<file path="config.mk">
export PLATFORM = asap7
export DESIGN_NAME = cla_bist
export DESIGN_NICKNAME = d
export VERILOG_FILES = /design/src/rtl/cla_bist.sv
export SDC_FILE = /design/constraint.sdc
export NUM_CORES = 1
export LEC_CHECK = 0
export ABC_AREA = 0
export BUFFER_PORTS_ARGS = -buffer_cell BUFx2_ASAP7_75t_R
export CAP_MARGIN = 15
export CORE_ASPECT_RATIO = 0.9
export CORE_MARGIN = 1
export CORE_UTILIZATION = 35
export CORNER = WC
export DETAILED_ROUTE_END_ITERATION = 10
export PLACE_DENSITY = 0.53
export RECOVER_POWER = 25
export SYNTH_ARGS = -nofsm -noshare
export SYNTH_HDL_FRONTEND = slang
export SYNTH_SLANG_ARGS = --single-unit
</file>
<file path="constraint.sdc">
# times in ps, capacitances in fF
create_clock -name clk -period 1230 [get_ports clk]
set_input_delay 61.5 -clock clk [delete_from_list [all_inputs] [get_ports clk]]
set_output_delay 61.5 -clock clk [all_outputs]
set_load 10 [all_outputs]
</file>
<file path="src/rtl/cla_bist.sv">
// Built-in self test for a 4-bit carry-lookahead adder: drives LFSR-generated operands,
// waits a programmable settle time, and checks {cout,s} against an internal 5-bit sum.
module cla_bist #(
    parameter int unsigned NVEC   = 16,
    parameter int unsigned SETTLE = 1,
    parameter logic [8:0]  SEED   = 9'h1A5
) (
    input  logic       clk,
    input  logic       rst_n,
    input  logic       start,
    output logic [3:0] a,
    output logic [3:0] b,
    output logic       cin,
    input  logic [3:0] s,
    input  logic       cout,
    output logic       busy,
    output logic       done,
    output logic       pass,
    output logic [7:0] err_cnt,
    output logic [7:0] first_fail
);

    // An all-zero LFSR would lock up, so a zero seed is replaced by 9'h001.
    localparam logic [8:0] SeedEff  = (SEED == 9'd0) ? 9'h001 : SEED;
    localparam logic [7:0] LastIdx  = 8'(NVEC - 1);
    localparam logic [3:0] WaitLast = (SETTLE == 0) ? 4'd0 : 4'(SETTLE - 1);
    localparam logic [7:0] NoFail   = 8'hFF;

    typedef enum logic [2:0] {
        StIdle,
        StDrive,
        StWait,
        StCheck,
        StDone
    } state_e;

    state_e     state_q, state_d;
    logic [8:0] lfsr_q, lfsr_d;
    logic [7:0] vec_idx_q, vec_idx_d;
    logic [3:0] wait_cnt_q, wait_cnt_d;
    logic [3:0] a_q, a_d;
    logic [3:0] b_q, b_d;
    logic       cin_q, cin_d;
    logic [7:0] err_cnt_q, err_cnt_d;
    logic [7:0] first_fail_q, first_fail_d;
    logic       pass_q, pass_d;

    logic [4:0] golden;
    logic       mismatch;
    logic       start_ok;

    assign golden   = {1'b0, a_q} + {1'b0, b_q} + {4'b0000, cin_q};
    assign mismatch = ({cout, s} != golden);
    assign start_ok = start && ((state_q == StIdle) || (state_q == StDone));

    // State register
    always_ff @(posedge clk or negedge rst_n) begin
        if (!rst_n) begin
            state_q <= StIdle;
        end else begin
            state_q <= state_d;
        end
    end

    // Next-state logic
    always_comb begin
        state_d = state_q;
        unique case (state_q)
            StIdle, StDone: begin
                if (start) begin
                    state_d = StDrive;
                end
            end
            StDrive: begin
                state_d = (SETTLE == 0) ? StCheck : StWait;
            end
            StWait: begin
                if (wait_cnt_q == WaitLast) begin
                    state_d = StCheck;
                end
            end
            StCheck: begin
                state_d = (vec_idx_q == LastIdx) ? StDone : StDrive;
            end
            default: state_d = StIdle;
        endcase
    end

    // Output decode
    always_comb begin
        busy = 1'b0;
        done = 1'b0;
        unique case (state_q)
            StDrive, StWait, StCheck: busy = 1'b1;
            StDone:                   done = 1'b1;
            default: begin
                busy = 1'b0;
                done = 1'b0;
            end
        endcase
    end

    // Datapath next-state
    always_comb begin
        lfsr_d       = lfsr_q;
        vec_idx_d    = vec_idx_q;
        wait_cnt_d   = wait_cnt_q;
        a_d          = a_q;
        b_d          = b_q;
        cin_d        = cin_q;
        err_cnt_d    = err_cnt_q;
        first_fail_d = first_fail_q;
        pass_d       = pass_q;

        if (start_ok) begin
            lfsr_d       = SeedEff;
            vec_idx_d    = 8'd0;
            err_cnt_d    = 8'd0;
            first_fail_d = NoFail;
            pass_d       = 1'b0;
        end

        unique case (state_q)
            StDrive: begin
                a_d        = lfsr_q[8:5];
                b_d        = lfsr_q[4:1];
                cin_d      = lfsr_q[0];
                wait_cnt_d = 4'd0;
            end
            StWait: begin
                wait_cnt_d = wait_cnt_q + 4'd1;
            end
            StCheck: begin
                if (mismatch) begin
                    if (err_cnt_q != 8'hFF) begin
                        err_cnt_d = err_cnt_q + 8'd1;
                    end
                    if (first_fail_q == NoFail) begin
                        first_fail_d = vec_idx_q;
                    end
                end
                // x^9 + x^5 + 1, shifting left
                lfsr_d    = {lfsr_q[7:0], lfsr_q[8] ^ lfsr_q[4]};
                vec_idx_d = vec_idx_q + 8'd1;
                if (vec_idx_q == LastIdx) begin
                    pass_d = (err_cnt_d == 8'd0);
                end
            end
            default: begin
                wait_cnt_d = wait_cnt_q;
            end
        endcase
    end

    always_ff @(posedge clk or negedge rst_n) begin
        if (!rst_n) begin
            lfsr_q       <= SeedEff;
            vec_idx_q    <= 8'd0;
            wait_cnt_q   <= 4'd0;
            a_q          <= 4'd0;
            b_q          <= 4'd0;
            cin_q        <= 1'b0;
            err_cnt_q    <= 8'd0;
            first_fail_q <= NoFail;
            pass_q       <= 1'b0;
        end else begin
            lfsr_q       <= lfsr_d;
            vec_idx_q    <= vec_idx_d;
            wait_cnt_q   <= wait_cnt_d;
            a_q          <= a_d;
            b_q          <= b_d;
            cin_q        <= cin_d;
            err_cnt_q    <= err_cnt_d;
            first_fail_q <= first_fail_d;
            pass_q       <= pass_d;
        end
    end

    assign a          = a_q;
    assign b          = b_q;
    assign cin        = cin_q;
    assign err_cnt    = err_cnt_q;
    assign first_fail = first_fail_q;
    assign pass       = pass_q;

endmodule

</file>
==> reports/qor.csv, run 1 <==
metric,value,unit
status,completed,
Initial Util,36.0,%
Final Hold Vio Count,0,
post-synthesis compound-gate area fraction,24.4,%
crit-path max FO,14,
Ant. Diodes,0,
fmax,1.33,GHz
TritonCTS buffer count,5,
Synth async-reset ratio,100,%
WP buf/inv,1,
final worst-path cycle share,61.0,%
most frequent cells after synthesis,"50 x DFFASRHQNx1, 37 x INVx1, 23 x AO21x1, 21 x OA21x2, 17 x NAND2x1",
Final Cell Area,47.2,um^2
CP peak stage delay,110,ps
top cells by area in the synthesized netlist,"DFFASRHQNx1 46%, OA21x2 5.3%, AO21x1 4.9%",
Clock Sinks,50,
Ys Warns,1,
Worst-path clk slew,44,ps
sequential cell area fraction in the yosys report,46.5,%
Final setup viols,0,
setup TNS,0,ps
area grow syn2layout,15.9,%
Die W,13.4,um
post-cts resize count,0,
setup bufs post-CTS,0,
Iter 0 DRT Violations,60,
Max IR drop VDD,0.863,mV
routed vias,2782,
share of layout cells above drive strength 1,27.1,%
Synth area leader,DFFASRHQNx1,
Root Driver,BUFx4,
post-place instance area,46.3,um^2
H-Tree Level Count,2,
"delay-heaviest family, CP",simple AND/OR/NAND/NOR gates,
max cap viols,0,
Mapped Area,40.8,um^2
adder-cell share of the synthesized area,1.97,%
total track usage,5.92,%
Worst-Skew Late Latency,85,ps
Row Count,37,
worst slew pin tran,259,ps
RSZ-0062 raised after global routing,no,
DP HPWL,539,um
flop2flop setup slack,479,ps
# nets final,364,
worst min path class,primary input to flop,
largest net degree at the start of global routing,29,
router iterations before antenna repair,3,
Final min period,751,ps
Filler Cells Inserted,597,
post-synth top area share,46.5,%
crit-path most repeated cell,FAx1,
"Avg Cell Area, Syn",0.148,um^2
Remaining DRCs,0,
most common cell in the synthesized netlist,DFFASRHQNx1,
multi-input gate area in the final layout,18.6,um^2
number of global-route vias before repair,2590,
type of destination of the critical path,flop,
CTS tree,done,
critical path required time,1288,ps
port bufs,35,
PwrDens,4270,nW/um^2
Simple-Gate Fraction of Synth Area,14.7,%
CP Data Arrival Time,809,ps
register area,19.0,um^2
Cells after Synth,276,
largest family of logic cells by synthesized area,compound AO/OA/AOI/OAI gates,
commonest register cell after synthesis,DFFASRHQNx1,
Seq cells post-synth,50,
critical path type,flop to flop,
core box area,113,um^2
clock skew,6.54,ps
Lkg Pwr,0.441,uW
synth unique cells,38,
Worst path slowest cell,AND4x1,
routed vias/inst,6.50,
Die H,12.2,um
Critical Path Source Type,flop,
final wirelength,766,um
RePlAce Congestion,0.516,
worst-path cell chain,INVx1 > FAx1 > FAx1 > XNOR2x2 > XNOR2x1 > AND3x1 > AND4x1 > NOR2x2 > NOR2x1 > OA21x2 > AO21x1,
hold slack,11.9,ps
wire length per cell,1.79,um
xor/xnor share of the synthesized area,4.47,%
max_slew headroom,19.0,%
first-pass GRT wire length,1.26,mm
gr ovfl total,0,
CTS max path bufs,2,
DP Cell Count,420,
Slew Limit Fails,0,
Layout Cells excl Fill,428,
Die ar.,164,um^2
Top Ports,36,
Final ANT Viol Nets,0,
==> metrics by stage <==
| stage | util (%) | worst slack (ps) | power (uW) |
|---|---|---|---|
| after global routing | 41.7 | 446 | 210 |
| after floorplan | - | 496 | 169 |
| after detailed placement | 40.9 | 484 | 181 |
| after CTS | 41.7 | 480 | 203 |
| after global placement | 40.9 | 497 | 181 |
| final | 41.7 | 479 | 202 |
==> layout by cell type (no fill, tap or decap), drive strengths merged, types with 4 or more instances in the layout <==
master	n
NAND2	17
DFFASRHQN	50
OR2	6
OA21	21
AND3	9
AND2	6
NOR2	9
OR3	9
AO21	23
XNOR2	10
AOI22	13
OAI21	12
AND4	7
AO32	6
BUF	43
OAI22	4
INV	41
TIEHI	50
==> layout make-up <==
type	count	share of cell area, %
tap	74	4.57
clock inverter	1	0.247
multi-input combinational	170	39.4
clock buffer	6	1.51
tie	50	4.63
inverter	40	3.86
timing repair buffer	37	5.71
sequential	50	40.1
==> registers in the layout, indices dropped and copies added, names as in the netlist <==
register    cells
a               4
b               4
cin             1
err_cnt         8
first_fail      8
lfsr_q          9
pass            1
state_q         3
vec_idx_q       8
wait_cnt_q      4
==> worst register-to-register path: cells and delay by family (launching register included) <==
kind                     cells  stage delay (ps)
AND/OR/NAND/NOR              4              288
adder cells (fa/ha/maj)      2              139
XOR/XNOR                     2               97
flip-flops                   1               93
AO/OA/AOI/OAI                2               70
buffers and inverters        1               36
==> where the power goes <==
group	total, uW	internal (uW)	switching, uW
Clock	21.4	8.96	12.4
Combinational	115	46.6	67.9
Sequential	65.3	50.0	15.2
==> worst paths after layout <==
check                              startpoint             to  cells after the start
worst min register to register  first_fail[7]  first_fail[7]                      1
worst min-delay path                    start     state_q[2]                      3
max in group asynchronous               rst_n      lfsr_q[7]                      3
worst max register to register           b[0]     err_cnt[5]                     11
min in group asynchronous               rst_n           a[0]                      2
worst max-delay path                     b[0]     err_cnt[5]                     11
==> timing repair <==
action,CTS,global route
endpoints found under the setup margin,0,0
hold buffers,1,0
endpoints found under the hold margin,9,0
==> kinds of logic (layout without fill, tap and decap cells) <==
family | after synthesis | after routing
AND/OR/NAND/NOR | 66 | 66
adder cells (fa/ha/maj) | 5 | 5
AO/OA/AOI/OAI | 88 | 88
flip-flops | 50 | 50
XOR/XNOR | 11 | 11
buffers and inverters | 55 | 84
other | 1 | 50
==> layer usage <==
metal	global-route usage [%]	vias to the layer above	wire, um
M6	0	0	0
M1	-	1034	-
M7	0	-	0
M5	1.64	0	20
M3	10.8	97	360
M2	14.7	1627	337
M4	2.05	24	48
No activity file was read; power rests on OpenSTA's default activity.
==> inputs of run 2 (changes only) <==
PLACE_DENSITY = 0.55   (was 0.53)
clock period = 688 ps   (was 1230 ps; I/O delays follow)
==> run 2 against run 1 <==
Compared with the run above:
- clock power rose by 60%
- power rose by 78%
- final area rose by 0.68%
- clock skew fell by 1.2 ps
- wire length rose by 1.4%
==> reports/qor.csv, run 2 (synthesis results as in run 1) <==
metric,value,unit,change
Top Ports,36,,unchanged
share of layout cells above drive strength 1,29.2,%,+2.0 points
RSZ-0062 raised after global routing,no,,
fmax,1.51,GHz,+14%
routed vias/inst,6.50,,about the same
Root Driver,BUFx4,,
Logic pwr share,57.7,%,+0.7 points
Remaining DRCs,0,,unchanged
total track usage,6.03,%,+0.10 points
Flop pwr share,32.8,%,+0.4 points
Die W,13.4,um,unchanged
reg-to-reg endpoint,pass,,
# nets final,369,,+1.4%
Critical Path Start,b[0],,
Ant. Diodes,0,,unchanged
Initial Util,36.0,%,unchanged
Final min period,661,ps,-89.4 ps
max cap viols,0,,unchanged
RePlAce Congestion,0.526,,+2.1%
worst min path class,primary input to asynchronous set/reset pin,,
Final setup viols,0,,unchanged
Final Hold Vio Count,0,,unchanged
wire length on M3,361,um,+0.28%
critical path type,flop to flop,,
clock skew,5.29,ps,-1.24 ps
max layer used,M5,,
port bufs,35,,unchanged
largest net degree at the start of global routing,31,,+6.9%
Worst-path clk slew,41,ps,-3 ps
routed vias,2819,,+1.3%
Die ar.,164,um^2,unchanged
R2R cell count,12,,+1
CTS max path bufs,2,,unchanged
wire length per cell,1.79,um,about the same
Max IR drop VDD,1.28,mV,+49%
flop2flop setup slack,27,ps,-453 ps
final wirelength,777,um,+1.4%
Critical Path Source Type,flop,,
Final ANT Viol Nets,0,,unchanged
Slew Limit Fails,0,,unchanged
wl on M2,332,um,-1.5%
Iter 0 DRT Violations,86,,+43%
TritonCTS buffer count,5,,unchanged
max reg flops,9,,unchanged
Worst-Skew Late Latency,85,ps,about the same
worst slew pin tran,254,ps,-4.99 ps
CP Data Arrival Time,720,ps,-89 ps
first-pass GRT wire length,1.25,mm,-0.80%
Die H,12.2,um,unchanged
gr ovfl total,0,,unchanged
number of global-route vias before repair,2558,,-1.2%
DP HPWL,569,um,+5.5%
critical path required time,747,ps,-542 ps
final core utilization,42.0,%,+0.28 points
status,completed,,
CTS tree,done,,
P_int,187,uW,+77%
Clock Sinks,50,,unchanged
final worst-path cycle share,96.1,%,+35 points
M4 wire length,55,um,+15%
most frequent cells in the layout,"50 x DFFASRHQNx1, 50 x TIEHIx1, 43 x BUFx2",,
area grow syn2layout,16.7,%,
clock power share,9.5,%,-1.1 points
Top reg by flops,lfsr_q,,
crit-path max FO,9,,-5
Row Count,37,,unchanged
type of destination of the critical path,flop,,
router iterations before antenna repair,2,,-1
H-Tree Level Count,2,,unchanged
PwrDens,7540,nW/um^2,+77%
P_sw,171,uW,+79%
max_slew headroom,20.6,%,+1.6 points
Sw Ratio,47.6,%,+0.24 points
Lkg Pwr,0.446,uW,+1.3%
core box area,113,um^2,unchanged
Critical R2R Launch,b[0],,
setup TNS,0,ps,unchanged
-- run 2: cell count changes in the layout (fill, tap and decap cells not counted), sizes merged --
cell and change:
BUF +6
-- run 2: per-layer routing --
metal / up-vias / GRT usage, %
M7: - / 0
M6: 0 / 0
M5: 0 / 2.25
M4: 26 / 2.12
M3: 125 / 11.0
M2: 1621 / 14.4
M1: 1047 / -
-- run 2: worst max-delay path, cell delays in order (launching register included) --
cell         delay [ps]
DFFASRHQNx1          98
INVx2                27
FAx1                 53
FAx1                 59
XNOR2x2              71
XNOR2x1              18
AND3x1               39
AND4x1               67
BUFx3                51
OAI21x1              20
OA211x2              58
OR3x1                49
OAI21x1              20
-- run 2: how the worst max path moves through the flow --
stage	to	slack, ps	cells past startpoint
floorplan	err_cnt[7]	13	13
global placement	pass	27	12
global route	pass	6	12
detailed placement	pass	16	12
CTS	pass	13	12
finish	pass	27	12
-- run 2: cell type report --
type	count	area, um^2
tie	50	2.19
timing repair buffer	42	3.08
sequential	50	19.0
clock buffer	7	0.656
clock inverter	1	0.0729
fill	596	65.7
multi-input combinational	170	18.6
tap	74	2.16
inverter	40	1.87
-- run 2: through the flow --
step	worst slack (ps)	power, uW	std cells	cell area [um^2]	hold slack [ps]
global route	5.58	373	434	47.6	4.33
detailed placement	16.5	327	424	46.7	82.9
floorplan	12.7	302	325	43.0	-8.44
finish	26.6	359	434	47.6	4.44
CTS	13.1	361	434	47.5	4.59
global placement	27.4	325	424	46.7	81.5
-- run 2: what timing repair did --
| item | 4_1_cts | 5_1_grt |
|---|---|---|
| setup endpoints to repair | 0 | 1 |
| setup buffers | 0 | 0 |
| hold buffers | 2 | 0 |
| endpoints found under the hold margin | 25 | 0 |
| gates resized for setup | 0 | 1 |
-- run 2: power groups by stage --
stage	registers [uW]	clock network (uW)	logic, uW
finish	117	34.2	207
global route	119	37.1	217
CTS	118	35.3	208
detailed placement	119	0	207
global placement	119	0	206
floorplan	113	0	188
==> inputs of run 3 (changes only) <==
RECOVER_POWER = 100   (was 25)
clock period = 600 ps   (was 688 ps; I/O delays follow)
==> run 3 against run 2 <==
Compared with the run above:
- the run now ends with negative setup slack unresolved
- critical path depth unchanged
- clock-buffer cell count decreased by 1
- first-iteration DRC count fell by 58%
- final area up 3.7%
- power up 19%
- via count up 1.1%
- critical endpoint unchanged
- largest power group unchanged
==> reports/qor.csv, run 3 (synthesis results as in run 1) <==
metric,value,unit,change
P_int,228,uW,+22%
port bufs,35,,unchanged
P_sw,199,uW,+16%
Ant. Diodes,0,,unchanged
critical path required time,657,ps,-90 ps
Slew Limit Fails,0,,unchanged
crit-path max FO,6,,-3
Final Cell Area,49.3,um^2,+3.7%
wl on M2,320,um,-3.6%
DP HPWL,558,um,-2.0%
wire length on M3,358,um,-0.83%
clock power share,9.5,%,about the same
CP Data Arrival Time,684,ps,-36 ps
RePlAce Congestion,0.529,,+0.44%
Top Ports,36,,unchanged
final worst-path cycle share,105,%,+8.4 points
type of destination of the critical path,flop,,
max cap viols,0,,unchanged
CTS tree,done,,
TritonCTS buffer count,5,,unchanged
routed vias,2849,,+1.1%
Worst-path clk slew,42,ps,about the same
max reg flops,9,,unchanged
# nets final,385,,+4.3%
area grow syn2layout,21.0,%,
"most common cell after layout, fill and taps aside",BUFx2,,
Crit. path cell count,12,,unchanged
WP buf/inv,2,,unchanged
Worst path slowest cell,DFFASRHQNx1,,
total track usage,5.86,%,-0.16 points
Initial Util,36.0,%,unchanged
Iter 0 DRT Violations,36,,-58%
core box area,113,um^2,unchanged
number of global-route vias before repair,2689,,+5.1%
flop2flop setup slack,-27,ps,-54 ps
post-place instance area,47.7,um^2,+2.2%
worst slew pin tran,213,ps,-40.7 ps
max_slew headroom,33.3,%,+13 points
Worst Hold Endpoint,state_q[2],,
final wirelength,755,um,-2.8%
H-Tree Level Count,2,,unchanged
Die W,13.4,um,unchanged
Worst-Skew Late Latency,84,ps,-2 ps
Flop pwr share,30.9,%,-1.9 points
pre-CTS setup slack,-33.5,ps,-49.9 ps
final total power,428,uW,+19%
router iterations before antenna repair,3,,+1
failing checks,negative setup slack,,
worst min path class,primary input to flop,,
R2R cell count,12,,unchanged
Final setup viols,16,,+16
Die H,12.2,um,unchanged
Critical Path Source Type,flop,,
CP peak stage delay,104,ps,+6 ps
Clock Sinks,50,,unchanged
setup TNS,-178,ps,-178 ps
status,"finished, violations left",,
clock skew,6.16,ps,+0.863 ps
Critical R2R Launch,b[0],,
Top reg by flops,lfsr_q,,
Root Driver,BUFx4,,
most frequent cells in the layout,"52 x BUFx2, 50 x DFFASRHQNx1, 50 x TIEHIx1",,
critical path type,flop to flop,,
Final Hold Vio Count,0,,unchanged
final worst-path setup slack,-27.4,ps,-54.0 ps
Logic pwr share,59.6,%,+1.9 points
Final min period,627,ps,-34.0 ps
Row Count,37,,unchanged
PwrDens,8670,nW/um^2,+15%
worst-path cell chain,INVx3 > FAx1 > FAx1 > XNOR2x2 > XNOR2x1 > AND3x1 > AND4x2 > BUFx6f > OAI21x1 > OA211x2 > OR3x1 > OAI21x1,,
share of layout cells above drive strength 1,32.5,%,+3.4 points
Final ANT Viol Nets,0,,unchanged
gr ovfl total,0,,unchanged
reg-to-reg endpoint,pass,,
largest net degree at the start of global routing,29,,-6.5%
wire length per cell,1.68,um,-6.1%
M4 wire length,50,um,-9.1%
Remaining DRCs,0,,unchanged
Sw Ratio,46.5,%,-1.1 points
first-pass GRT wire length,1.26,mm,+0.72%
routed vias/inst,6.35,,-2.3%
CTS max path bufs,2,,unchanged
fmax,1.59,GHz,+5.4%
RSZ-0062 raised after global routing,yes,,
hold path startpoint,start,,
"delay-heaviest family, CP",simple AND/OR/NAND/NOR gates,,
Worst Hold Depth,4,,
Die ar.,164,um^2,unchanged
Lkg Pwr,0.493,uW,+10%
Max IR drop VDD,1.68,mV,+31%
## run 3: stage by stage
| step | util [%] | instances | hold slack [ps] |
|---|---|---|---|
| after global routing | 43.5 | 449 | 4.36 |
| after floorplan | - | 325 | -12.8 |
| after global placement | 42.1 | 434 | 68.8 |
| final | 43.5 | 449 | 4.05 |
| after detailed placement | 42.1 | 434 | 68.2 |
| after CTS | 43.3 | 448 | 2.20 |
## run 3: worst max-delay path by stage
stage                      end  startpoint  slack [ps]
floorplan           err_cnt[6]        a[0]         -52
global placement          pass        a[0]         -17
detailed placement        pass        a[0]         -33
CTS                       pass        a[0]         -25
global route              pass        b[0]         -46
finish                    pass        b[0]         -27
## run 3: power by group through the flow
stage               Combinational [uW]  Sequential [uW]  Clock [uW]
global placement                   248              135           0
detailed placement                 249              135           0
CTS                                252              133        41.8
global route                       266              135        44.3
finish                             255              132        40.8
floorplan                          217              130           0
## run 3: what timing repair did
| item | 4_1_cts | 5_1_grt |
|---|---|---|
| gates resized for setup | 3 | 6 |
| pin swaps | 1 | 6 |
| endpoints found under the hold margin | 23 | 0 |
| setup buffers | 2 | 1 |
| setup endpoints to repair | 14 | 16 |
| hold buffers | 5 | 0 |
## run 3: worst reg2reg max path: stages, from the launching register on
cell,delay (ps)
DFFASRHQNx1,104
INVx3,22
FAx1,46
FAx1,59
XNOR2x2,72
XNOR2x1,18
AND3x1,40
AND4x2,62
BUFx6f,37
OAI21x1,16
OA211x2,62
OR3x1,45
OAI21x1,18
## run 3: layer usage
layer | up-vias | global-route usage (%) | part of all wire (%)
M6 | 0 | 0 | 0
M3 | 118 | 11.1 | 47
M4 | 26 | 1.37 | 6.6
M2 | 1628 | 14.6 | 42
M1 | 1077 | - | -
M5 | 0 | 1.77 | 3.4
M7 | - | 0 | 0
## run 3: area by class of cell
| cell class | instances | area (um^2) |
|---|---|---|
| Tap cell | 74 | 2.16 |
| Sequential cell | 50 | 19.0 |
| Clock inverter | 1 | 0.0729 |
| Inverter | 40 | 1.94 |
| Timing Repair Buffer | 58 | 4.61 |
| Clock buffer | 6 | 0.685 |
| Tie cell | 50 | 2.19 |
| Fill cell | 626 | 64.0 |
| Multi-Input combinational cell | 170 | 18.7 |
